The PDK used here is ASAP7 with modified .lib files: the timing, capacitance and power values were changed, while the .lef, .gds and wire RC files are unchanged. All results below are for the modified .lib, and differ from what the original PDK gives.

--- config.mk ---
export PLATFORM = asap7
export DESIGN_NAME = syn_pcm_buf_ctrl_flat
export DESIGN_NICKNAME = d
export VERILOG_FILES = /design/src/rtl/syn_pcm_buf_ctrl_if.sv /design/src/rtl/syn_pcm_buf_ctrl.sv /design/src/flat_wrapper.sv
export SDC_FILE = /design/constraint.sdc
export NUM_CORES = 1
export LEC_CHECK = 0
export BUFFER_PORTS_ARGS = -buffer_cell BUFx3_ASAP7_75t_R
export CORE_ASPECT_RATIO = 1.25
export CORE_MARGIN = 1.2
export CORE_UTILIZATION = 51
export CORNER = TC
export DETAILED_ROUTE_END_ITERATION = 8
export HOLD_SLACK_MARGIN = 2.0
export PLACE_DENSITY = 0.88
export SETUP_SLACK_MARGIN = 10.0
export SYNTH_ARGS = -nofsm -noshare
export SYNTH_HDL_FRONTEND = slang
export SYNTH_SLANG_ARGS = --single-unit
export TC_NLDM_LIB_FILES = /design/modified/asap7sc7p5t_AO_RVT_TT_nldm_211120.lib /design/modified/asap7sc7p5t_INVBUF_RVT_TT_nldm_220122.lib /design/modified/asap7sc7p5t_OA_RVT_TT_nldm_211120.lib /design/modified/asap7sc7p5t_SIMPLE_RVT_TT_nldm_211120.lib /design/modified/asap7sc7p5t_SEQ_RVT_TT_nldm_220123.lib
--- constraint.sdc ---
# times in ps, capacitances in fF
create_clock -name clk_ir -period 540 [get_ports clk_ir]
set_clock_uncertainty 10 [all_clocks]
set_input_delay 81 -clock clk_ir [delete_from_list [all_inputs] [get_ports clk_ir]]
set_output_delay 81 -clock clk_ir [all_outputs]
set_load 3 [all_outputs]
--- src/rtl/syn_pcm_buf_ctrl_if.sv ---
// syn_pcm_buf_ctrl_if: capture, host read-back and PCM RAM port bundle for syn_pcm_buf_ctrl.
interface syn_pcm_buf_ctrl_if #(
    parameter int DATA_W = 32,
    parameter int ADDR_W = 7,
    parameter int CNT_W  = 16
);
    logic              capture_en_i;
    logic              pcm_valid_i;
    logic [DATA_W-1:0] pcm_ldata_i;
    logic [DATA_W-1:0] pcm_rdata_i;
    logic              host_rd_req_i;
    logic [ADDR_W:0]   host_rd_addr_i;
    logic              host_rd_ack_o;
    logic              host_rd_valid_o;
    logic [DATA_W-1:0] host_rd_data_o;
    logic [ADDR_W-1:0] lmem_addr_o;
    logic [ADDR_W-1:0] rmem_addr_o;
    logic [DATA_W-1:0] lmem_wdata_o;
    logic [DATA_W-1:0] rmem_wdata_o;
    logic              lmem_wren_o;
    logic              rmem_wren_o;
    logic              lmem_rden_o;
    logic              rmem_rden_o;
    logic [DATA_W-1:0] lmem_rdata_i;
    logic [DATA_W-1:0] rmem_rdata_i;
    logic              lmem_rd_valid_i;
    logic              rmem_rd_valid_i;
    logic              buf_rdy_o;
    logic              buf_sel_o;
    logic [CNT_W-1:0]  buf_cnt_o;
    logic              ovrflw_o;
    logic              ovrflw_clr_i;

    modport slave (
        input  capture_en_i, pcm_valid_i, pcm_ldata_i, pcm_rdata_i,
        input  host_rd_req_i, host_rd_addr_i, ovrflw_clr_i,
        input  lmem_rdata_i, rmem_rdata_i, lmem_rd_valid_i, rmem_rd_valid_i,
        output host_rd_ack_o, host_rd_valid_o, host_rd_data_o,
        output lmem_addr_o, rmem_addr_o, lmem_wdata_o, rmem_wdata_o,
        output lmem_wren_o, rmem_wren_o, lmem_rden_o, rmem_rden_o,
        output buf_rdy_o, buf_sel_o, buf_cnt_o, ovrflw_o
    );

    modport master (
        output capture_en_i, pcm_valid_i, pcm_ldata_i, pcm_rdata_i,
        output host_rd_req_i, host_rd_addr_i, ovrflw_clr_i,
        output lmem_rdata_i, rmem_rdata_i, lmem_rd_valid_i, rmem_rd_valid_i,
        input  host_rd_ack_o, host_rd_valid_o, host_rd_data_o,
        input  lmem_addr_o, rmem_addr_o, lmem_wdata_o, rmem_wdata_o,
        input  lmem_wren_o, rmem_wren_o, lmem_rden_o, rmem_rden_o,
        input  buf_rdy_o, buf_sel_o, buf_cnt_o, ovrflw_o
    );
endinterface

--- src/rtl/syn_pcm_buf_ctrl.sv ---
// syn_pcm_buf_ctrl: Acortex-side PCM ping-pong RAM write sequencer with host read-back arbitration.
// The host read path and its FSM exist only when SYN_PCM_BUF_CTRL_HOST_RD_EN is defined.
module syn_pcm_buf_ctrl #(
    parameter int P_MEM_DATA_W = 32,
    parameter int P_MEM_ADDR_W = 7,
    parameter int P_RAM_RDELAY = 2,
    parameter int P_BUF_CNT_W  = 16
) (
    input logic               clk_ir,
    input logic               rst_ih,
    syn_pcm_buf_ctrl_if.slave bus
);
    logic                    pend;
    logic [P_MEM_DATA_W-1:0] pend_l;
    logic [P_MEM_DATA_W-1:0] pend_r;
    logic [P_MEM_ADDR_W-1:0] wr_ptr;
    logic                    buf_sel;
    logic                    buf_rdy;
    logic                    ovrflw;
    logic [P_BUF_CNT_W-1:0]  buf_cnt;
    logic                    load;
    logic                    wr;
    logic                    at_max;
    logic                    rd_issue;
    logic                    blocked;

    if (P_RAM_RDELAY < 1) begin : g_rdelay_chk
        $error("P_RAM_RDELAY must be at least 1");
    end

    assign load   = bus.pcm_valid_i & bus.capture_en_i;
    assign at_max = &wr_ptr;
    assign wr     = pend & ~blocked;

    always_ff @(posedge clk_ir or posedge rst_ih)
        if (rst_ih) begin
            pend    <= 1'b0;
            pend_l  <= '0;
            pend_r  <= '0;
            wr_ptr  <= '0;
            buf_sel <= 1'b0;
            buf_rdy <= 1'b0;
            buf_cnt <= '0;
            ovrflw  <= 1'b0;
        end else begin
            if (load & (~pend | wr)) begin
                pend_l <= bus.pcm_ldata_i;
                pend_r <= bus.pcm_rdata_i;
            end
            pend    <= load | (pend & ~wr);
            wr_ptr  <= wr_ptr + P_MEM_ADDR_W'(wr);
            buf_rdy <= wr & at_max;
            buf_sel <= buf_sel ^ (wr & at_max);
            buf_cnt <= buf_cnt + P_BUF_CNT_W'(wr & at_max);
            ovrflw  <= (load & pend & ~wr) | (ovrflw & ~bus.ovrflw_clr_i);
        end

    assign bus.lmem_wren_o   = wr;
    assign bus.rmem_wren_o   = wr;
    assign bus.lmem_wdata_o  = pend_l;
    assign bus.rmem_wdata_o  = pend_r;
    assign bus.lmem_addr_o   = rd_issue ? bus.host_rd_addr_i[P_MEM_ADDR_W-1:0] : wr_ptr;
    assign bus.rmem_addr_o   = rd_issue ? bus.host_rd_addr_i[P_MEM_ADDR_W-1:0] : wr_ptr;
    assign bus.lmem_rden_o   = rd_issue & ~bus.host_rd_addr_i[P_MEM_ADDR_W];
    assign bus.rmem_rden_o   = rd_issue & bus.host_rd_addr_i[P_MEM_ADDR_W];
    assign bus.host_rd_ack_o = rd_issue;
    assign bus.buf_rdy_o     = buf_rdy;
    assign bus.buf_sel_o     = buf_sel;
    assign bus.buf_cnt_o     = buf_cnt;
    assign bus.ovrflw_o      = ovrflw;

`ifdef SYN_PCM_BUF_CTRL_HOST_RD_EN
    typedef enum logic {IDLE, RD_WAIT} state_t;
    state_t                  state;
    state_t                  state_nx;
    logic                    rd_chan;
    logic                    rd_done;
    logic                    rd_valid;
    logic [P_MEM_DATA_W-1:0] rd_data;

    always_ff @(posedge clk_ir or posedge rst_ih)
        if (rst_ih) state <= IDLE;
        else state <= state_nx;

    always_comb
        state_nx = (state == IDLE) ? (rd_issue ? RD_WAIT : IDLE) : (rd_done ? IDLE : RD_WAIT);

    // A sample arriving this cycle also defers the read so the write always goes first.
    always_comb begin
        rd_issue = (state == IDLE) & bus.host_rd_req_i & ~pend & ~load;
        rd_done  = (state == RD_WAIT) & (rd_chan ? bus.rmem_rd_valid_i : bus.lmem_rd_valid_i);
        blocked  = (state == RD_WAIT) & at_max;
    end

    always_ff @(posedge clk_ir or posedge rst_ih)
        if (rst_ih) begin
            rd_chan  <= 1'b0;
            rd_valid <= 1'b0;
            rd_data  <= '0;
        end else begin
            if (rd_issue) rd_chan <= bus.host_rd_addr_i[P_MEM_ADDR_W];
            if (rd_done) rd_data <= rd_chan ? bus.rmem_rdata_i : bus.lmem_rdata_i;
            rd_valid <= rd_done;
        end

    assign bus.host_rd_valid_o = rd_valid;
    assign bus.host_rd_data_o  = rd_data;
`else
    logic unused;

    assign rd_issue            = 1'b0;
    assign blocked             = 1'b0;
    assign bus.host_rd_valid_o = 1'b0;
    assign bus.host_rd_data_o  = '0;
    assign unused = ^{bus.host_rd_req_i, bus.lmem_rdata_i, bus.rmem_rdata_i,
                      bus.lmem_rd_valid_i, bus.rmem_rd_valid_i};
`endif
endmodule

--- src/flat_wrapper.sv ---
// flat-port wrapper written by rule: the top's interface ports become plain ports
module syn_pcm_buf_ctrl_flat 
#(
    parameter int P_MEM_DATA_W = 32,
    parameter int P_MEM_ADDR_W = 7,
    parameter int P_RAM_RDELAY = 2,
    parameter int P_BUF_CNT_W  = 16
)
  (clk_ir, rst_ih, bus_capture_en_i, bus_pcm_valid_i, bus_pcm_ldata_i, bus_pcm_rdata_i, bus_host_rd_req_i, bus_host_rd_addr_i, bus_ovrflw_clr_i, bus_lmem_rdata_i, bus_rmem_rdata_i, bus_lmem_rd_valid_i, bus_rmem_rd_valid_i, bus_host_rd_ack_o, bus_host_rd_valid_o, bus_host_rd_data_o, bus_lmem_addr_o, bus_rmem_addr_o, bus_lmem_wdata_o, bus_rmem_wdata_o, bus_lmem_wren_o, bus_rmem_wren_o, bus_lmem_rden_o, bus_rmem_rden_o, bus_buf_rdy_o, bus_buf_sel_o, bus_buf_cnt_o, bus_ovrflw_o);
  syn_pcm_buf_ctrl_if #(.DATA_W((32)), .ADDR_W((7)), .CNT_W((16))) bus_i ();
  input logic clk_ir;
  input logic rst_ih;
  input wire logic [$bits(bus_i.capture_en_i)-1:0] bus_capture_en_i;
  input wire logic [$bits(bus_i.pcm_valid_i)-1:0] bus_pcm_valid_i;
  input wire logic [$bits(bus_i.pcm_ldata_i)-1:0] bus_pcm_ldata_i;
  input wire logic [$bits(bus_i.pcm_rdata_i)-1:0] bus_pcm_rdata_i;
  input wire logic [$bits(bus_i.host_rd_req_i)-1:0] bus_host_rd_req_i;
  input wire logic [$bits(bus_i.host_rd_addr_i)-1:0] bus_host_rd_addr_i;
  input wire logic [$bits(bus_i.ovrflw_clr_i)-1:0] bus_ovrflw_clr_i;
  input wire logic [$bits(bus_i.lmem_rdata_i)-1:0] bus_lmem_rdata_i;
  input wire logic [$bits(bus_i.rmem_rdata_i)-1:0] bus_rmem_rdata_i;
  input wire logic [$bits(bus_i.lmem_rd_valid_i)-1:0] bus_lmem_rd_valid_i;
  input wire logic [$bits(bus_i.rmem_rd_valid_i)-1:0] bus_rmem_rd_valid_i;
  output wire logic [$bits(bus_i.host_rd_ack_o)-1:0] bus_host_rd_ack_o;
  output wire logic [$bits(bus_i.host_rd_valid_o)-1:0] bus_host_rd_valid_o;
  output wire logic [$bits(bus_i.host_rd_data_o)-1:0] bus_host_rd_data_o;
  output wire logic [$bits(bus_i.lmem_addr_o)-1:0] bus_lmem_addr_o;
  output wire logic [$bits(bus_i.rmem_addr_o)-1:0] bus_rmem_addr_o;
  output wire logic [$bits(bus_i.lmem_wdata_o)-1:0] bus_lmem_wdata_o;
  output wire logic [$bits(bus_i.rmem_wdata_o)-1:0] bus_rmem_wdata_o;
  output wire logic [$bits(bus_i.lmem_wren_o)-1:0] bus_lmem_wren_o;
  output wire logic [$bits(bus_i.rmem_wren_o)-1:0] bus_rmem_wren_o;
  output wire logic [$bits(bus_i.lmem_rden_o)-1:0] bus_lmem_rden_o;
  output wire logic [$bits(bus_i.rmem_rden_o)-1:0] bus_rmem_rden_o;
  output wire logic [$bits(bus_i.buf_rdy_o)-1:0] bus_buf_rdy_o;
  output wire logic [$bits(bus_i.buf_sel_o)-1:0] bus_buf_sel_o;
  output wire logic [$bits(bus_i.buf_cnt_o)-1:0] bus_buf_cnt_o;
  output wire logic [$bits(bus_i.ovrflw_o)-1:0] bus_ovrflw_o;
  assign bus_i.capture_en_i = bus_capture_en_i;
  assign bus_i.pcm_valid_i = bus_pcm_valid_i;
  assign bus_i.pcm_ldata_i = bus_pcm_ldata_i;
  assign bus_i.pcm_rdata_i = bus_pcm_rdata_i;
  assign bus_i.host_rd_req_i = bus_host_rd_req_i;
  assign bus_i.host_rd_addr_i = bus_host_rd_addr_i;
  assign bus_i.ovrflw_clr_i = bus_ovrflw_clr_i;
  assign bus_i.lmem_rdata_i = bus_lmem_rdata_i;
  assign bus_i.rmem_rdata_i = bus_rmem_rdata_i;
  assign bus_i.lmem_rd_valid_i = bus_lmem_rd_valid_i;
  assign bus_i.rmem_rd_valid_i = bus_rmem_rd_valid_i;
  assign bus_host_rd_ack_o = bus_i.host_rd_ack_o;
  assign bus_host_rd_valid_o = bus_i.host_rd_valid_o;
  assign bus_host_rd_data_o = bus_i.host_rd_data_o;
  assign bus_lmem_addr_o = bus_i.lmem_addr_o;
  assign bus_rmem_addr_o = bus_i.rmem_addr_o;
  assign bus_lmem_wdata_o = bus_i.lmem_wdata_o;
  assign bus_rmem_wdata_o = bus_i.rmem_wdata_o;
  assign bus_lmem_wren_o = bus_i.lmem_wren_o;
  assign bus_rmem_wren_o = bus_i.rmem_wren_o;
  assign bus_lmem_rden_o = bus_i.lmem_rden_o;
  assign bus_rmem_rden_o = bus_i.rmem_rden_o;
  assign bus_buf_rdy_o = bus_i.buf_rdy_o;
  assign bus_buf_sel_o = bus_i.buf_sel_o;
  assign bus_buf_cnt_o = bus_i.buf_cnt_o;
  assign bus_ovrflw_o = bus_i.ovrflw_o;
  syn_pcm_buf_ctrl #(.P_MEM_DATA_W(P_MEM_DATA_W), .P_MEM_ADDR_W(P_MEM_ADDR_W), .P_RAM_RDELAY(P_RAM_RDELAY), .P_BUF_CNT_W(P_BUF_CNT_W)) u_core (.clk_ir(clk_ir), .rst_ih(rst_ih), .bus(bus_i));
endmodule
--- asap7_excerpts/config.mk ---
# From asap7/config.mk (excerpt)
# A value set with ?= is a default, which the design's own settings replace.
export DONT_USE_CELLS          = *x1p*_ASAP7* *xp*_ASAP7*
export DONT_USE_CELLS          += SDF* ICG*
export IO_PLACER_H             ?= M4
export IO_PLACER_V             ?= M5
export PLACE_DENSITY ?= 0.60
export MIN_ROUTING_LAYER       ?= M2
export MIN_CLK_ROUTING_LAYER   ?= M4
export MAX_ROUTING_LAYER       ?= M7
--- asap7_excerpts/tech.lef ---
# From asap7/lef/asap7_tech_1x_201209.lef (excerpt)
LAYER M1
  TYPE ROUTING ;
  DIRECTION VERTICAL ;
  PITCH 0.036 ;
  WIDTH 0.018 ;
END M1
LAYER M2
  TYPE ROUTING ;
  DIRECTION HORIZONTAL ;
  WIDTH 0.018 ;
  PITCH 0.045 0.036 ;
END M2
LAYER M3
  TYPE ROUTING ;
  DIRECTION VERTICAL ;
  PITCH 0.036 ;
  WIDTH 0.018 ;
END M3
LAYER M4
  TYPE ROUTING ;
  DIRECTION HORIZONTAL ;
  PITCH 0.048 ;
  WIDTH 0.024 ;
END M4
LAYER M5
  TYPE ROUTING ;
  DIRECTION VERTICAL ;
  PITCH 0.048 ;
  WIDTH 0.024 ;
END M5
LAYER M6
  TYPE ROUTING ;
  DIRECTION HORIZONTAL ;
  PITCH 0.064 ;
  WIDTH 0.032 ;
END M6
LAYER M7
  TYPE ROUTING ;
  DIRECTION VERTICAL ;
  PITCH 0.064 ;
  WIDTH 0.032 ;
  TYPE ROUTING ;
  DIRECTION VERTICAL ;
END M7
# From asap7/lef/asap7sc7p5t_28_R_1x_220121a.lef (excerpt)
SITE asap7sc7p5t
  CLASS CORE ;
  SIZE 0.054 BY 0.270 ;
END asap7sc7p5t
--- asap7_excerpts/setRC.tcl ---
# From asap7/setRC.tcl (excerpt)
# kohm/um and fF/um, for estimates until the routed wires are extracted.
set_layer_rc -layer M2 -resistance 4.62311E-02 -capacitance 1.84542E-01
set_layer_rc -layer M3 -resistance 3.63251E-02 -capacitance 1.53955E-01
set_layer_rc -layer M4 -resistance 2.03083E-02 -capacitance 1.89434E-01
set_layer_rc -layer M5 -resistance 1.93005E-02 -capacitance 1.71593E-01
set_layer_rc -layer M6 -resistance 1.18619E-02 -capacitance 1.76146E-01
set_layer_rc -layer M7 -resistance 1.25311E-02 -capacitance 1.47030E-01
set_wire_rc -signal -resistance 3.23151E-02 -capacitance 1.73323E-01
set_wire_rc -clock -resistance 5.13971E-02 -capacitance 1.44549E-01
--- asap7_excerpts/modified/cells.lib ---
/* modified .lib: these are not the original PDK's values */
/* An excerpt, not the whole library; the values are the modified ones that the flow read. Cells:
   for some kinds of gate, the type with the most total area after synthesis of run 1. Some cells of
   the worst setup path after layout of run 1 are included. Delay tables are given for some arcs of
   that path, cut to the rows and columns near its slews and loads. Further tables are examples,
   with their first few index points only. Units and nominal conditions, the same in each file, are
   given once. Everything else is left out. */
/* /design/modified/asap7sc7p5t_AO_RVT_TT_nldm_211120.lib (modified) */
library (asap7sc7p5t_AO_RVT_TT_nldm_211120) {
  delay_model : table_lookup;
  capacitive_load_unit (1,ff);
  leakage_power_unit : "1pW";
  time_unit : "1ps";
  voltage_unit : "1V";
  input_threshold_pct_fall : 50;
  input_threshold_pct_rise : 50;
  nom_voltage : 0.7;
  output_threshold_pct_fall : 50;
  output_threshold_pct_rise : 50;
  slew_lower_threshold_pct_fall : 10;
  slew_lower_threshold_pct_rise : 10;
  slew_upper_threshold_pct_fall : 90;
  slew_upper_threshold_pct_rise : 90;
  lu_table_template (delay_template_7x7_x1) {
    variable_1 : input_net_transition;
    variable_2 : total_output_net_capacitance;
  }
  cell (AO21x1_ASAP7_75t_R) {
    area : 0.08748;
    leakage_power () {
      value : 152.88;
    }
    pin (Y) {
      direction : output;
      function : "(A1 * A2) + (B)";
      timing () {
        related_pin : "A1";
        timing_sense : positive_unate;
        timing_type : combinational;
        cell_rise (delay_template_7x7_x1) {
          index_1 ("5, 10, 20");
          index_2 ("0.72, 1.44, 2.88");
          values ( \
            "15.9871, 19.1249, 24.8267", \
            "17.0494, 20.1857, 25.8823", \
            "19.0007, 22.1403, 27.8485" \
          );
        }
      }
    }
    pin (A1) {
      direction : input;
      capacitance : 0.422579;
    }
    pin (A2) {
      direction : input;
      capacitance : 0.433215;
    }
    pin (B) {
      direction : input;
      capacitance : 0.43376;
    }
  }
}
/* /design/modified/asap7sc7p5t_INVBUF_RVT_TT_nldm_220122.lib (modified) */
library (asap7sc7p5t_INVBUF_RVT_TT_nldm_211120) {
  lu_table_template (delay_template_7x7_x1) {
    variable_1 : input_net_transition;
    variable_2 : total_output_net_capacitance;
  }
  power_lut_template (power_template_7x7_x1) {
    variable_1 : input_transition_time;
    variable_2 : total_output_net_capacitance;
  }
  cell (BUFx2_ASAP7_75t_R) {
    area : 0.0729;
    leakage_power () {
      value : 210.096;
    }
    pin (Y) {
      direction : output;
      function : "A";
      internal_power () {
        related_pin : "A";
        rise_power (power_template_7x7_x1) {
          index_1 ("5, 10, 20");
          index_2 ("1.44, 2.88");
          values ( \
            "0.239834, 0.251304", \
            "0.234804, 0.245321", \
            "0.224334, 0.231048" \
          );
        }
      }
    }
    pin (A) {
      direction : input;
      capacitance : 0.470166;
    }
  }
  cell (BUFx3_ASAP7_75t_R) {
    area : 0.08748;
    pin (Y) {
      direction : output;
      function : "A";
      timing () {
        related_pin : "A";
        timing_sense : positive_unate;
        timing_type : combinational;
        cell_rise (delay_template_7x7_x1) {
          index_1 ("20, 40");
          index_2 ("2.88, 5.76");
          values ( \
            "32.7897, 38.8238", \
            "40.4194, 46.5545" \
          );
        }
      }
    }
    pin (A) {
      direction : input;
      capacitance : 0.554039;
    }
  }
  cell (INVx1_ASAP7_75t_R) {
    area : 0.04374;
    leakage_power () {
      value : 122.781;
    }
    pin (Y) {
      direction : output;
      function : "!A";
      timing () {
        related_pin : "A";
        timing_sense : negative_unate;
        timing_type : combinational;
        cell_rise (delay_template_7x7_x1) {
          index_1 ("20, 40, 80, 160");
          index_2 ("1.44, 2.88");
          values ( \
            "12.9783, 17.9899", \
            "17.5938, 24.0007", \
            "23.9048, 32.9296", \
            "32.559, 45.1018" \
          );
        }
      }
    }
    pin (A) {
      direction : input;
      capacitance : 0.51454;
    }
  }
}
/* /design/modified/asap7sc7p5t_OA_RVT_TT_nldm_211120.lib (modified) */
library (asap7sc7p5t_OA_RVT_TT_nldm_211120) {
  lu_table_template (delay_template_7x7_x1) {
    variable_1 : input_net_transition;
    variable_2 : total_output_net_capacitance;
  }
  power_lut_template (power_template_7x7_x1) {
    variable_1 : input_transition_time;
    variable_2 : total_output_net_capacitance;
  }
  cell (OA21x2_ASAP7_75t_R) {
    area : 0.10206;
    leakage_power () {
      value : 264.955;
    }
    pin (Y) {
      direction : output;
      function : "(A1 * B) + (A2 * B)";
      timing () {
        related_pin : "A1";
        timing_sense : positive_unate;
        timing_type : combinational;
        cell_rise (delay_template_7x7_x1) {
          index_1 ("5, 10");
          index_2 ("1.44, 2.88, 5.76");
          values ( \
            "32.6041, 38.3047, 48.199", \
            "34.955, 40.6517, 50.5337" \
          );
        }
      }
      internal_power () {
        related_pin : "B";
        when : "(!A1 * A2)";
        rise_power (power_template_7x7_x1) {
          index_1 ("5, 10, 20");
          index_2 ("1.44, 2.88");
          values ( \
            "0.228271, 0.239302", \
            "0.223404, 0.234103", \
            "0.217905, 0.222857" \
          );
        }
      }
    }
    pin (A1) {
      direction : input;
      capacitance : 0.416013;
    }
    pin (A2) {
      direction : input;
      capacitance : 0.438668;
    }
    pin (B) {
      direction : input;
      capacitance : 0.42949;
    }
  }
}
/* /design/modified/asap7sc7p5t_SIMPLE_RVT_TT_nldm_211120.lib (modified) */
library (asap7sc7p5t_SIMPLE_RVT_TT_nldm_211120) {
  lu_table_template (delay_template_7x7_x1) {
    variable_1 : input_net_transition;
    variable_2 : total_output_net_capacitance;
  }
  cell (AND2x2_ASAP7_75t_R) {
    area : 0.08748;
    leakage_power () {
      value : 265.121;
    }
    pin (Y) {
      direction : output;
      function : "(A * B)";
      timing () {
        related_pin : "A";
        timing_sense : positive_unate;
        timing_type : combinational;
        cell_rise (delay_template_7x7_x1) {
          index_1 ("5, 10");
          index_2 ("1.44, 2.88, 5.76");
          values ( \
            "25.3119, 29.9793, 38.0887", \
            "26.8897, 31.5431, 39.6836" \
          );
        }
      }
    }
    pin (A) {
      direction : input;
      capacitance : 0.449493;
    }
    pin (B) {
      direction : input;
      capacitance : 0.489479;
    }
  }
  cell (NAND2x1_ASAP7_75t_R) {
    area : 0.08748;
    leakage_power () {
      value : 172.435;
    }
    pin (Y) {
      direction : output;
      function : "(!A) + (!B)";
      timing () {
        related_pin : "A";
        timing_sense : negative_unate;
        timing_type : combinational;
        cell_rise (delay_template_7x7_x1) {
          index_1 ("5, 10");
          index_2 ("0.72, 1.44");
          values ( \
            "14.1129, 18.1442", \
            "16.4458, 20.6094" \
          );
        }
      }
    }
    pin (A) {
      direction : input;
      capacitance : 0.831754;
    }
    pin (B) {
      direction : input;
      capacitance : 0.831878;
    }
  }
  cell (NOR2x1_ASAP7_75t_R) {
    area : 0.08748;
    leakage_power () {
      value : 204.336;
    }
    pin (Y) {
      direction : output;
      function : "(!A * !B)";
      timing () {
        related_pin : "A";
        timing_sense : negative_unate;
        timing_type : combinational;
        cell_rise (delay_template_7x7_x1) {
          index_1 ("5, 10, 20");
          index_2 ("0.72, 1.44, 2.88");
          values ( \
            "9.21118, 11.9957, 17.4812", \
            "10.7035, 13.51, 19.024", \
            "13.0728, 16.1957, 21.7393" \
          );
        }
      }
    }
    pin (A) {
      direction : input;
      capacitance : 0.871183;
    }
    pin (B) {
      direction : input;
      capacitance : 0.884947;
    }
  }
  cell (OR2x2_ASAP7_75t_R) {
    area : 0.08748;
    leakage_power () {
      value : 261.324;
    }
    pin (Y) {
      direction : output;
      function : "(A) + (B)";
      timing () {
        related_pin : "A";
        timing_sense : positive_unate;
        timing_type : combinational;
        cell_rise (delay_template_7x7_x1) {
          index_1 ("5, 10, 20");
          index_2 ("1.44, 2.88");
          values ( \
            "15.8866, 18.7834", \
            "17.4014, 20.3119", \
            "20.2927, 23.1656" \
          );
        }
      }
    }
    pin (A) {
      direction : input;
      capacitance : 0.359769;
    }
    pin (B) {
      direction : input;
      capacitance : 0.369742;
    }
  }
  cell (TIEHIx1_ASAP7_75t_R) {
    area : 0.04374;
    leakage_power () {
      value : 1.55199;
    }
    pin (H) {
      direction : output;
      function : "1";
    }
  }
  cell (XNOR2x2_ASAP7_75t_R) {
    area : 0.16038;
    leakage_power () {
      value : 551.131;
    }
    pin (Y) {
      direction : output;
      function : "(A * B) + (!A * !B)";
      timing () {
        related_pin : "A";
        timing_sense : positive_unate;
        timing_type : combinational;
        when : "B";
        cell_rise (delay_template_7x7_x1) {
          index_1 ("5, 10");
          index_2 ("1.44, 2.88");
          values ( \
            "31.9521, 37.3444", \
            "33.6367, 39.0284" \
          );
        }
      }
    }
    pin (A) {
      direction : input;
      capacitance : 0.885116;
    }
    pin (B) {
      direction : input;
      capacitance : 0.855717;
    }
  }
}
/* /design/modified/asap7sc7p5t_SEQ_RVT_TT_nldm_220123.lib (modified) */
library (asap7sc7p5t_SEQ_RVT_TT_nldm_220123) {
  lu_table_template (delay_template_7x7) {
    variable_1 : input_net_transition;
    variable_2 : total_output_net_capacitance;
  }
  power_lut_template (passive_power_template_7x1) {
    variable_1 : input_transition_time;
  }
  cell (DFFASRHQNx1_ASAP7_75t_R) {
    area : 0.37908;
    leakage_power () {
      value : 513.628;
    }
    pin (QN) {
      direction : output;
      function : "IQN";
      timing () {
        related_pin : "CLK";
        timing_sense : non_unate;
        timing_type : rising_edge;
        cell_fall (delay_template_7x7) {
          index_1 ("10, 20, 40");
          index_2 ("2.88, 5.76, 11.52");
          values ( \
            "93.0763, 111.206, 140.392", \
            "97.6134, 115.746, 144.935", \
            "105.265, 123.403, 152.612" \
          );
        }
      }
    }
    pin (CLK) {
      direction : input;
      capacitance : 0.476786;
      internal_power () {
        when : "(!D * !RESETN * !SETN * !QN)";
        rise_power (passive_power_template_7x1) {
          index_1 ("5, 10, 20");
          values ( \
            "0.459264, 0.454266, 0.445872" \
          );
        }
      }
    }
    pin (D) {
      direction : input;
      capacitance : 0.578529;
    }
    pin (RESETN) {
      direction : input;
      capacitance : 0.761984;
    }
    pin (SETN) {
      direction : input;
      capacitance : 1.11183;
    }
    ff (IQN,IQNN) {
      clear : "!SETN";
      clocked_on : "CLK";
      next_state : "!D";
      preset : "!RESETN";
    }
  }
}
(results with the modified .lib)
Yosys cells after proc, flatten, opt, wreduce, memory -nomap -nowiden. Cells that the tools add are included.

Bitwise gates (word level): 10. Reductions and logical operators: 1. Add/sub/neg operators: 2.

Operator list (count): $add A16 B16 Y16 (1); $add A7 B1 Y7 (1); $reduce_and A7 Y1 (1); $and A1 B1 Y1 (6); $not A1 Y1 (2); $or A1 B1 Y1 (1); $xor A1 B1 Y1 (1).

Word-level logic and storage cells: 21. Bits in registers: 91. Output and inout bits: 135. Input port bits: 144.

Logic depth before layout (Yosys ltp). Gate-level depths: netlist of run 1.

Depth in word-level cells: 4. Mapped depth: 6. Gate-level depth less buffers: 5.

Worst setup path before layout of run 1. No wires, ideal clock.

Kind: register -> register. Start point: reg u_core.wr_ptr[0]. End point: reg u_core.buf_cnt[13] (netlist: u_core.bus.buf_cnt_o[13]). Cell stages (with the launch flop): 7. Path slack: 217.8 ps. Setup time: 36.0 ps. Period minus slack after synthesis: 322.2 ps. Arrival: 276.2 ps. Data required time: 494.0 ps. Path buffers: 1. Path through: DFFASRHQNx1 OR5x1 BUFx3 OR3x1 OR3x1 OR4x1 XNOR2x1.

Word-level cells in the longest chain between the ends: 3.

Ends and longest elaborated chain: start, declared (line syn_pcm_buf_ctrl.sv:16) `logic [P_MEM_ADDR_W-1:0] wr_ptr;`; start signal, assigned (line syn_pcm_buf_ctrl.sv:51) `wr_ptr <= wr_ptr + P_MEM_ADDR_W'(wr);`; $reduce_and A7 Y1 (line syn_pcm_buf_ctrl.sv:32) `assign at_max = &wr_ptr;`; $and A1 B1 Y1 (line syn_pcm_buf_ctrl.sv:54) `buf_cnt <= buf_cnt + P_BUF_CNT_W'(wr & at_max);`; $add A16 B16 Y16 (line syn_pcm_buf_ctrl.sv:54); end signal, assigned (line syn_pcm_buf_ctrl.sv:54); end, declared (line syn_pcm_buf_ctrl.sv:20) `logic [P_BUF_CNT_W-1:0] buf_cnt;`.

Every way passes these cells. A chain may end at the register's enable or synchronous reset.

Worst setup path in the final report of run 1.
Start point: reg u_core.buf_cnt[5] (netlist: u_core.bus.buf_cnt_o[5]). End point: out bus_buf_cnt_o[5].

RTL lines: end, declared (line flat_wrapper.sv:37) `output wire logic [$bits(bus_i.buf_cnt_o)-1:0] bus_buf_cnt_o;`.

No word-level cell between the ends.

The excerpt's cells in the synthesized netlist of run 1.
Cells by type: DFFASRHQNx1 (count 91, area 34.496 sq um); BUFx2 (count 122, area 8.894 sq um); OA21x2 (count 64, area 6.532 sq um); OR2x2 (count 68, area 5.949 sq um); INVx1 (count 94, area 4.112 sq um); XNOR2x2 (count 16, area 2.566 sq um); AND2x2 (count 5, area 0.437 sq um); NOR2x1 (count 2, area 0.175 sq um); AO21x1 (count 1, area 0.087 sq um); BUFx3 (count 1, area 0.087 sq um); NAND2x1 (count 1, area 0.087 sq um); TIEHIx1 (count 1, area 0.044 sq um); types not in the excerpt (7) (count 25, area 2.654 sq um); all cells (count 491, area 66.120 sq um).

Worst setup path after layout of run 1, arc by arc. Extracted parasitics: loads include the wires, and delays are computed at the effective capacitance, not at the whole load.

Kind: register -> output. Launch clock arrival: 93.7 ps.

Arcs: DFFASRHQNx1 (arc CLK -> QN, transitions rise -> fall, wire delay to the input 0.0 ps, slew at the input 38.3 ps, fanout 6, output load 3.50 fF, cell delay 108.3 ps); INVx1 (arc A -> Y, transitions fall -> rise, wire delay to the input 0.5 ps, slew at the input 58.3 ps, fanout 2, output load 1.89 fF, cell delay 22.8 ps); BUFx3 (arc A -> Y, transitions rise -> rise, wire delay to the input 0.1 ps, slew at the input 27.0 ps, fanout 1, output load 3.35 fF, cell delay 36.2 ps).

Arrival: 262.1 ps. Data required time: 449.0 ps. Path slack: 186.9 ps.

(results with the modified .lib)
==> reports/qor.csv, run 1 <==
stage;metric;value;unit
status;status;finished, final reports clean;
route;drcViolationCount;0;
placed_design;port_buffers;167;
worst_setup_path;worstSetupStartpointType;register;
clock_network;cts_tree;built;
logic_synthesis;synth_area;66.1;um2
pwr;leakagePower;110;nW
timing;hold_viol_final;0;
logic_synthesis;synth-seq-area-share;52.2;%
layout;layout_common_cells;BUFx3 (169), INVx1 (93), DFFASRHQNx1 (91), TIEHIx1 (91), OR2x2 (68);
grt;globalRouteTotalUtil;8.44;%
logic_synthesis;synth_area_leaders;DFFASRHQNx1 (52%), BUFx2 (13%), OA21x2 (9.9%);
timing;rsz0062_at_grt;false;
placed_design;hpwl;1070;um
layout;fin_nets;840;
route;via_count;4391;
timing;fin_crit;353;ps
layout;drive_gt1_share;51.8;%
floorplan;io_pins;279;
timing;tns;0;ps
route;avgViaCountPerCell;5.54;
layout;mostFrequentLayoutCell;BUFx3;
pwr;max-vdd-ir-drop;2.66;mV
timing;tightestPinTransition;217;ps
grt;grt_max_degree;65;
min_path;hp-class;primary input to register;
layout;fillCellCount;610;
floorplan;die-height;15.1;um
grt;overflow;0;
timing;setup_viol_count_final;0;
route;antenna_left;0;
grt;grt_pass1_wl;2090;um
worst_setup_path;r2r_setup_slack;216;ps
worst_setup_path;critPathMaxFanout;6;
floorplan;initial_core_util;52.7;%
logic_synthesis;syn-mean-instance-area;0.135;um2
logic_synthesis;yosys.area.top_type;DFFASRHQNx1;
floorplan;die_w;12.6;um
clock_network;cts_max_level;3;
clock_network;clkSinkCount;91;
clock_network;root_buffer;BUFx4;
floorplan;dieArea;190;um2
worst_setup_path;critPathRequiredTime;449;ps
logic_synthesis;synth_top_area_share;52.2;%
run;cap_violations;0;
floorplan;fp-row-count;46;
clock_network;insertion_delay;94;ps
timing;fmax;2830;MHz
placed_design;gp_congestion;0.555;
clock_network;clk_path_buf_depth;2;
timing;whs;9.71;ps
clock_network;cts_setup_buffers;0;
floorplan;core-area;125;um2
timing;maxSlewViolCount;0;
route;drt_iter0_drc;45;
clock_network;clk_pin_slew_worst_paths;38;ps
route;wl;1360;um
clock_network;cts_resized;0;
grt;grt_pass1_vias;4323;
worst_setup_path;crit_type;register to output pin;
route;dr.pass1.iters;2;
worst_setup_path;endpoint_kind;output pin;
timing;finalCritPeriodShare;65.4;%
worst_setup_path;arrival;262;ps
logic_synthesis;yosysWarnings;1;
route;wl_per_cell;1.71;um
pwr;p_per_area;7890;mW/mm2
logic_synthesis;synth_seq_cells;91;
logic_synthesis;synth.distinct_cells;19;
logic_synthesis;syn-instance-count;491;
layout;area_growth;26.1;%
clock_network;cts_inserted_buffers;9;
timing;max-slew-margin-rel;32.1;%
layout;n_antenna_cell;0;
power breakdown:
| group | total, W | internal [W] | switching [W] | leakage, nW |
|---|---|---|---|---|
| clock network | 0.000118 | 0.0000539 | 0.0000646 | 3.07 |
| registers | 0.000338 | 0.000328 | 0.00000981 | 28.5 |
| logic | 0.000202 | 0.000116 | 0.0000859 | 78.9 |
| total | 0.000658 | 0.000498 | 0.000160 | 110 |
path summary, 6_finish.rpt:
| kind | start | end | cells past startpoint |
|---|---|---|---|
| setup / recovery | u_core.bus.buf_cnt_o[5] | bus_buf_cnt_o[5] | 2 |
| hold / removal | bus_pcm_ldata_i[15] | u_core.bus.lmem_wdata_o[15] | 3 |
| setup reg to reg | u_core.wr_ptr[0] | u_core.bus.buf_cnt_o[13] | 5 |
| hold reg to reg | u_core.bus.ovrflw_o | u_core.bus.ovrflw_o | 1 |
| max in group asynchronous | rst_ih | u_core.wr_ptr[2] | 4 |
| min in group asynchronous | rst_ih | u_core.bus.lmem_wdata_o[7] | 3 |
metal layers:
layer	global-route usage (%)	wire, um	vias to the layer above
M1	-	-	1635
M2	16.7	446	2293
M3	15.9	620	355
M4	4.43	168	108
M5	4.83	119	0
M6	0	0	0
M7	0	0	-
cell type report:
| type | count | area [um2] | share of cell area [%] |
|---|---|---|---|
| multi-input cells | 181 | 18.4 | 22.1 |
| well taps | 92 | 2.68 | 3.22 |
| flip-flops and latches | 91 | 34.5 | 41.4 |
| tie cells | 127 | 5.55 | 6.66 |
| repair buffers | 192 | 16.6 | 19.9 |
| clock inverters | 6 | 0.467 | 0.559 |
| inverters | 94 | 4.13 | 4.95 |
| clock buffers | 10 | 1.02 | 1.22 |
Yosys cell counts (all sizes together):
cell type,number
TIEHI,1
BUF,123
XNOR2,18
DFFASRHQN,91
OR3,10
INV,94
AND2,5
NOR2,2
TIELO,1
OR4,4
OAI21,4
OR2,68
OA21,64
AO21,1
OR5,3
NAND2,1
XOR2,1
metrics by stage:
stage	utilization, %	power [W]	worst slack, ps	cells	cell area [um2]
final	66.5	0.000658	187	793	83.4
after global placement	64.1	0.000544	192	756	80.4
after global routing	66.5	0.000676	171	793	83.4
after CTS	65.4	0.000658	183	774	82.0
after floorplan	-	0.000499	218	616	71.6
after detailed placement	64.1	0.000547	186	756	80.4
registers in the layout (all words and copies together) (netlist names):
signal,cells
u_core.bus.lmem_wdata_o,32
u_core.bus.rmem_wdata_o,32
u_core.bus.buf_cnt_o,16
u_core.bus.buf_rdy_o,1
u_core.pend,1
u_core.bus.ovrflw_o,1
u_core.bus.buf_sel_o,1
u_core.wr_ptr,7
worst max-delay path, stage by stage, from the launching register on:
cell and delay [ps]:
DFFASRHQNx1 108, INVx1 23, BUFx3 36
kinds of logic (layout without fill, tap and decap cells):
group	after synthesis	in the layout	synth area share (%)
other	2	127	0.132
and+or+nand+nor	93	93	12.5
buffers and inverters	217	302	19.8
AOI/OAI and AO/OA	69	69	10.7
xor gates and xnor gates	19	19	4.65
DFF	91	91	52.2
timing repair:
action	in CTS	in global routing
endpoints found under the setup margin	0	0
hold endpoints to repair	1	32
hold buffers	2	19
No activity file was read; power rests on OpenSTA's default activity.
==> run 2, diff against run 1 <==
- CORE_UTILIZATION: 51 -> 47
- PLACE_DENSITY: 0.88 -> 0.82
- clock period: 540 -> 350 ps (I/O delays scaled with it)
(results with the modified .lib)
==> run 2 against run 1 <==
Effect of this change:
- final cell count is 12% higher
- critical endpoint unchanged
- die area is 7.0% higher
- core utilization is 0.18 points higher
- clock power is 58% higher
- via count is 12% higher
- largest cell class unchanged
==> reports/qor.csv, run 2 (synthesis results as in run 1) <==
stage;metric;value;unit;change
layout;n_antenna_cell;0;;unchanged
placed_design;hpwl;1070;um;about the same
timing;max-slew-margin-rel;53.4;%;was 32.1%
layout;layout_common_cells;BUFx3 (171), BUFx2 (109), INVx1 (91), DFFASRHQNx1 (91), TIEHIx1 (91);;was BUFx3 (169), INVx1 (93), DFFASRHQNx1 (91), TIEHIx1 (91), OR2x2 (68)
min_path;holdPathEnd;u_core.bus.rmem_wdata_o[15];;was u_core.bus.lmem_wdata_o[15]
route;avgViaCountPerCell;5.50;;was 5.54
timing;tns;0;ps;unchanged
clock_network;clk_path_buf_depth;2;;unchanged
worst_setup_path;crit_type;register to output pin;;unchanged
clock_network;cts_max_level;3;;unchanged
floorplan;io_pins;279;;unchanged
worst_setup_path;endpoint_kind;output pin;;unchanged
min_path;hp-class;primary input to register;;unchanged
timing;fin_crit;325;ps;
timing;setup_viol_count_final;0;;unchanged
worst_setup_path;regToRegStartpoint;u_core.wr_ptr[1];;was u_core.wr_ptr[0]
grt;grt_pass1_vias;4775;;was 4323
route;wl;1510;um;was 1360 um
floorplan;dieArea;204;um2;was 190 um2
timing;worst_slack;25.1;ps;was 187 ps
clock_network;insertion_delay;96;ps;was 94 ps
placed_design;gp_congestion;0.535;;was 0.555
clock_network;clkSinkCount;91;;unchanged
route;drcViolationCount;0;;unchanged
placed_design;port_buffers;167;;unchanged
layout;fillCellCount;588;;was 610
layout;mostFrequentLayoutCell;BUFx3;;unchanged
worst_setup_path;critPathMaxFanout;6;;unchanged
worst_setup_path;r2r_setup_slack;28;ps;was 216 ps
timing;fmax;3080;MHz;
pwr;p_per_area;11600;mW/mm2;was 7890 mW/mm2
clock_network;root_buffer;BUFx4;;unchanged
run;cap_violations;0;;unchanged
layout;drive_gt1_share;57.8;%;was 51.8%
grt;globalRouteTotalUtil;8.70;%;was 8.44%
worst_setup_path;r2r_cells;5;;unchanged
floorplan;initial_core_util;48.5;%;was 52.7%
clock_network;cts_tree;built;;unchanged
route;antenna_left;0;;unchanged
min_path;whs_path_depth;4;;was 3
grt;grt_max_degree;45;;was 65
layout;multi_input_area;18.4;um2;unchanged
clock_network;clk_pin_slew_worst_paths;41;ps;was 38 ps
route;via_count;4907;;was 4391
floorplan;core-area;136;um2;was 125 um2
grt;overflow;0;;unchanged
layout;area_growth;37.6;%;was 26.1%
worst_setup_path;critPathRequiredTime;288;ps;was 449 ps
layout;seq_area;34.5;um2;unchanged
pwr;leakagePower;123;nW;was 110 nW
floorplan;fp-row-count;48;;was 46
timing;finalCritPeriodShare;92.8;%;
pwr;power;0.00106;W;was 0.000658 W
timing;maxSlewViolCount;0;;unchanged
grt;grt_pass1_wl;2280;um;was 2090 um
layout;fin_nets;936;;was 840
timing;tightestPinTransition;149;ps;was 217 ps
timing;hold_viol_final;0;;unchanged
floorplan;die-height;15.7;um;was 15.1 um
min_path;hold_path.startpoint;bus_pcm_rdata_i[15];;was bus_pcm_ldata_i[15]
worst_setup_path;arrival;262;ps;about the same
timing;rsz0062_at_grt;true;;was false
clock_network;cts_inserted_buffers;9;;unchanged
layout;fin_area;91.0;um2;was 83.4 um2
placed_design;dpl_cell_area;81.1;um2;was 80.4 um2
route;drt_iter0_drc;102;;was 45
floorplan;die_w;13.0;um;was 12.6 um
route;dr.pass1.iters;4;;was 2
status;status;finished, final reports clean;;unchanged
pwr;max-vdd-ir-drop;4.76;mV;was 2.66 mV
worst_setup_path;worstSetupStartpointType;register;;unchanged
worst_setup_path;reg2reg_to;u_core.bus.buf_cnt_o[13];;unchanged
route;wl_per_cell;1.70;um;was 1.71 um
placed_design;dp_slack;32.4;ps;was 186 ps
==> run 2: changes by cell type in the layout (fill, tap and decap cells not counted), sizes merged <==
cell / before / now
INV: 100 / 99
BUF: 202 / 298
==> run 2: report_power, final <==
part           switching (W)  internal [W]  total, W
Combinational       0.000141      0.000209  0.000350
Clock               0.000102     0.0000832  0.000186
Sequential         0.0000142      0.000505  0.000520
Total               0.000258      0.000797   0.00106
==> run 2: worst max path at each step <==
stage                                 start                  endpoint  depth (start not counted)
floorplan                  u_core.wr_ptr[0]  u_core.bus.buf_cnt_o[13]                          6
global placement           u_core.wr_ptr[1]  u_core.bus.buf_cnt_o[13]                          5
detailed placement         u_core.wr_ptr[1]  u_core.bus.buf_cnt_o[13]                          5
finish              u_core.bus.buf_cnt_o[5]          bus_buf_cnt_o[5]                          2
CTS                             u_core.pend           bus_rmem_wren_o                          3
global route                    u_core.pend           bus_lmem_wren_o                          3
==> run 2: timing repair <==
item	in CTS	in global routing
setup buffers	0	2
endpoints found under the setup margin	0	4
gates resized for setup	0	7
hold endpoints to repair	97	35
hold buffers	74	35
==> run 2: area by class of cell <==
type / count / share of cell area [%]
well taps: 96 / 3.08
inverters: 94 / 4.58
clock buffers: 10 / 1.12
clock inverters: 5 / 0.481
flip-flops and latches: 91 / 37.9
multi-input cells: 181 / 20.3
repair buffers: 288 / 26.5
tie cells: 127 / 6.10
==> run 2: per-stage QoR <==
step           util, %  instances  hold slack, ps
2_1_floorplan        -        616            34.4
3_3_place_gp      59.5        766            55.4
3_5_place_dp      59.5        766            55.1
4_1_cts           64.5        855            2.05
5_1_grt           66.7        892           0.759
6_report          66.7        892            5.72
==> run 2: routing by layer <==
metal	global-route usage [%]	vias to the layer above	routed length, um
M7	0	-	0
M6	0	0	0
M5	4.07	0	99
M4	4.14	106	195
M3	17.9	369	743
M2	16.6	2609	476
M1	-	1823	-
==> run 2: worst max-delay path: stages (launching register included) <==
cell and delay [ps]:
DFFASRHQNx1 110, INVx1 22, BUFx3 35
==> run 3, diff against run 2 <==
- clock period: 350 -> 370 ps (I/O delays scaled with it)
(results with the modified .lib)
==> run 3 against run 2 <==
Effect of this change:
- die area stayed put
- non-clock buffer count is 36 lower
- largest power group unchanged
- sequential share of layout area rose by 1.3 points
- critical endpoint unchanged
- largest cell class unchanged
==> reports/qor.csv, run 3 (synthesis results as in run 1) <==
stage;metric;value;unit;change
placed_design;dpl_cell_area;80.9;um2;was 81.1 um2
layout;layout_common_cells;BUFx3 (172), INVx1 (93), DFFASRHQNx1 (91), TIEHIx1 (91), BUFx2 (77);;was BUFx3 (171), BUFx2 (109), INVx1 (91), DFFASRHQNx1 (91), TIEHIx1 (91)
floorplan;io_pins;279;;unchanged
timing;finalCritPeriodShare;88.7;%;
worst_setup_path;worstSetupStartpointType;register;;unchanged
timing;whs;9.28;ps;was 5.72 ps
route;via_count;4649;;was 4907
route;drcViolationCount;0;;unchanged
timing;max-slew-margin-rel;50.0;%;was 53.4%
layout;layout.cells.non_filler;857;;was 892
floorplan;fp-row-count;48;;unchanged
layout;fin_nets;900;;was 936
clock_network;cts_setup_buffers;0;;unchanged
floorplan;die-height;15.7;um;unchanged
route;dr.pass1.iters;3;;was 4
layout;fin_area;87.9;um2;was 91.0 um2
pwr;leakagePower;117;nW;was 123 nW
route;wl_m2;453;um;was 476 um
clock_network;cts_tree;built;;unchanged
grt;grt_pass1_wl;2270;um;was 2280 um
timing;setup_viol_count_final;0;;unchanged
timing;fmax;3050;MHz;
clock_network;clk_pin_slew_worst_paths;39;ps;was 41 ps
timing;fin_crit;328;ps;
timing;maxSlewViolCount;0;;unchanged
timing;hold_viol_final;0;;unchanged
route;drt_iter0_drc;103;;was 102
clock_network;insertion_delay;95;ps;was 96 ps
layout;n_antenna_cell;0;;unchanged
timing;tightestPinTransition;160;ps;was 149 ps
placed_design;dp_cells;764;;was 766
layout;area_growth;33.0;%;was 37.6%
pwr;max-vdd-ir-drop;4.16;mV;was 4.76 mV
clock_network;clkSinkCount;91;;unchanged
route;wl_m4;204;um;was 195 um
layout;drive_gt1_share;55.6;%;was 57.8%
worst_setup_path;critPathMaxFanout;6;;unchanged
floorplan;dieArea;204;um2;unchanged
worst_setup_path;critPathRequiredTime;305;ps;was 288 ps
route;avgViaCountPerCell;5.42;;was 5.50
placed_design;dp_slack;44.2;ps;was 32.4 ps
route;wl;1440;um;was 1510 um
clock_network;cts_max_level;3;;unchanged
placed_design;gp_congestion;0.533;;was 0.535
worst_setup_path;crit_type;register to output pin;;unchanged
clock_network;cts_inserted_buffers;9;;unchanged
timing;rsz0062_at_grt;false;;was true
min_path;hp-class;primary input to register;;unchanged
grt;grt_max_degree;46;;was 45
route;wl_per_cell;1.68;um;was 1.70 um
layout;fillCellCount;622;;was 588
floorplan;core-area;136;um2;unchanged
clock_network;hold_buffers;69;;was 74
worst_setup_path;endpoint_kind;output pin;;unchanged
floorplan;initial_core_util;48.5;%;unchanged
run;cap_violations;0;;unchanged
placed_design;hpwl;1060;um;was 1070 um
floorplan;die_w;13.0;um;unchanged
layout;mostFrequentLayoutCell;BUFx3;;unchanged
grt;overflow;0;;unchanged
grt;grt_pass1_vias;4662;;was 4775
clock_network;cts_resized;0;;unchanged
clock_network;clk_path_buf_depth;2;;unchanged
pwr;p_per_area;11000;mW/mm2;was 11600 mW/mm2
route;antenna_left;0;;unchanged
timing;tns;0;ps;unchanged
worst_setup_path;arrival;263;ps;was 262 ps
clock_network;root_buffer;BUFx4;;unchanged
placed_design;port_buffers;167;;unchanged
timing;worst_slack;41.9;ps;was 25.1 ps
route;wl_m3;677;um;was 743 um
grt;globalRouteTotalUtil;8.62;%;was 8.70%
status;status;finished, final reports clean;;unchanged
## run 3: changes by cell type in the layout (fill, tap and decap cells not counted)
cell	before	now
BUFx2	109	77
BUFx3	171	172
BUFx4	10	9
BUFx6f	8	3
INVx1	91	93
INVx2	3	5
INVx3	2	0
INVx4	1	2
INVx6	1	0
## run 3: where the power goes
group          leakage (nW)  internal (W)  total [W]  switching, W
clock network          2.94     0.0000726   0.000168     0.0000951
registers              28.5      0.000478   0.000493     0.0000145
logic                  85.7      0.000180   0.000309      0.000128
total                   117      0.000731   0.000970      0.000238
## run 3: cell type report
type                    count  area (um2)  share of cell area, %
flip-flops and latches     91        34.5                   39.2
repair buffers            252        21.1                   24.0
multi-input cells         181        18.4                   21.0
tie cells                 127        5.55                   6.32
inverters                  94        4.13                   4.69
well taps                  96        2.80                   3.18
clock buffers               9       0.919                   1.04
clock inverters             7       0.510                  0.580
## run 3: path summary, 6_finish.rpt
check / from / slack [ps] / cells after the start / to
setup / recovery: u_core.bus.buf_cnt_o[5] / 42 / 2 / bus_buf_cnt_o[5]
hold / removal: bus_pcm_rdata_i[23] / 9 / 4 / u_core.bus.rmem_wdata_o[23]
setup reg to reg: u_core.wr_ptr[0] / 42 / 5 / u_core.bus.buf_cnt_o[13]
hold reg to reg: u_core.bus.buf_cnt_o[13] / 78 / 2 / u_core.bus.buf_cnt_o[13]
max in group asynchronous: rst_ih / 200 / 5 / u_core.bus.buf_cnt_o[0]
min in group asynchronous: rst_ih / 14 / 4 / u_core.bus.rmem_wdata_o[29]
## run 3: layer usage
layer,part of all wire [%],GRT usage [%],up-vias
M1,-,-,1753
M2,32,16.9,2397
M3,47,16.9,394
M4,14,4.79,105
M5,7.0,4.01,0
M6,0,0,0
M7,0,0,-
## run 3: through the flow
stage / util, % / total power, W
after floorplan: - / 0.000729
after global placement: 59.3 / 0.000795
after detailed placement: 59.3 / 0.000798
after CTS: 64.0 / 0.000970
after global routing: 64.4 / 0.000995
final: 64.4 / 0.000970
## run 3: worst max-delay path, cell delays in order, from the launching register on
cell,delay (ps)
DFFASRHQNx1,109
INVx1,23
BUFx3,36
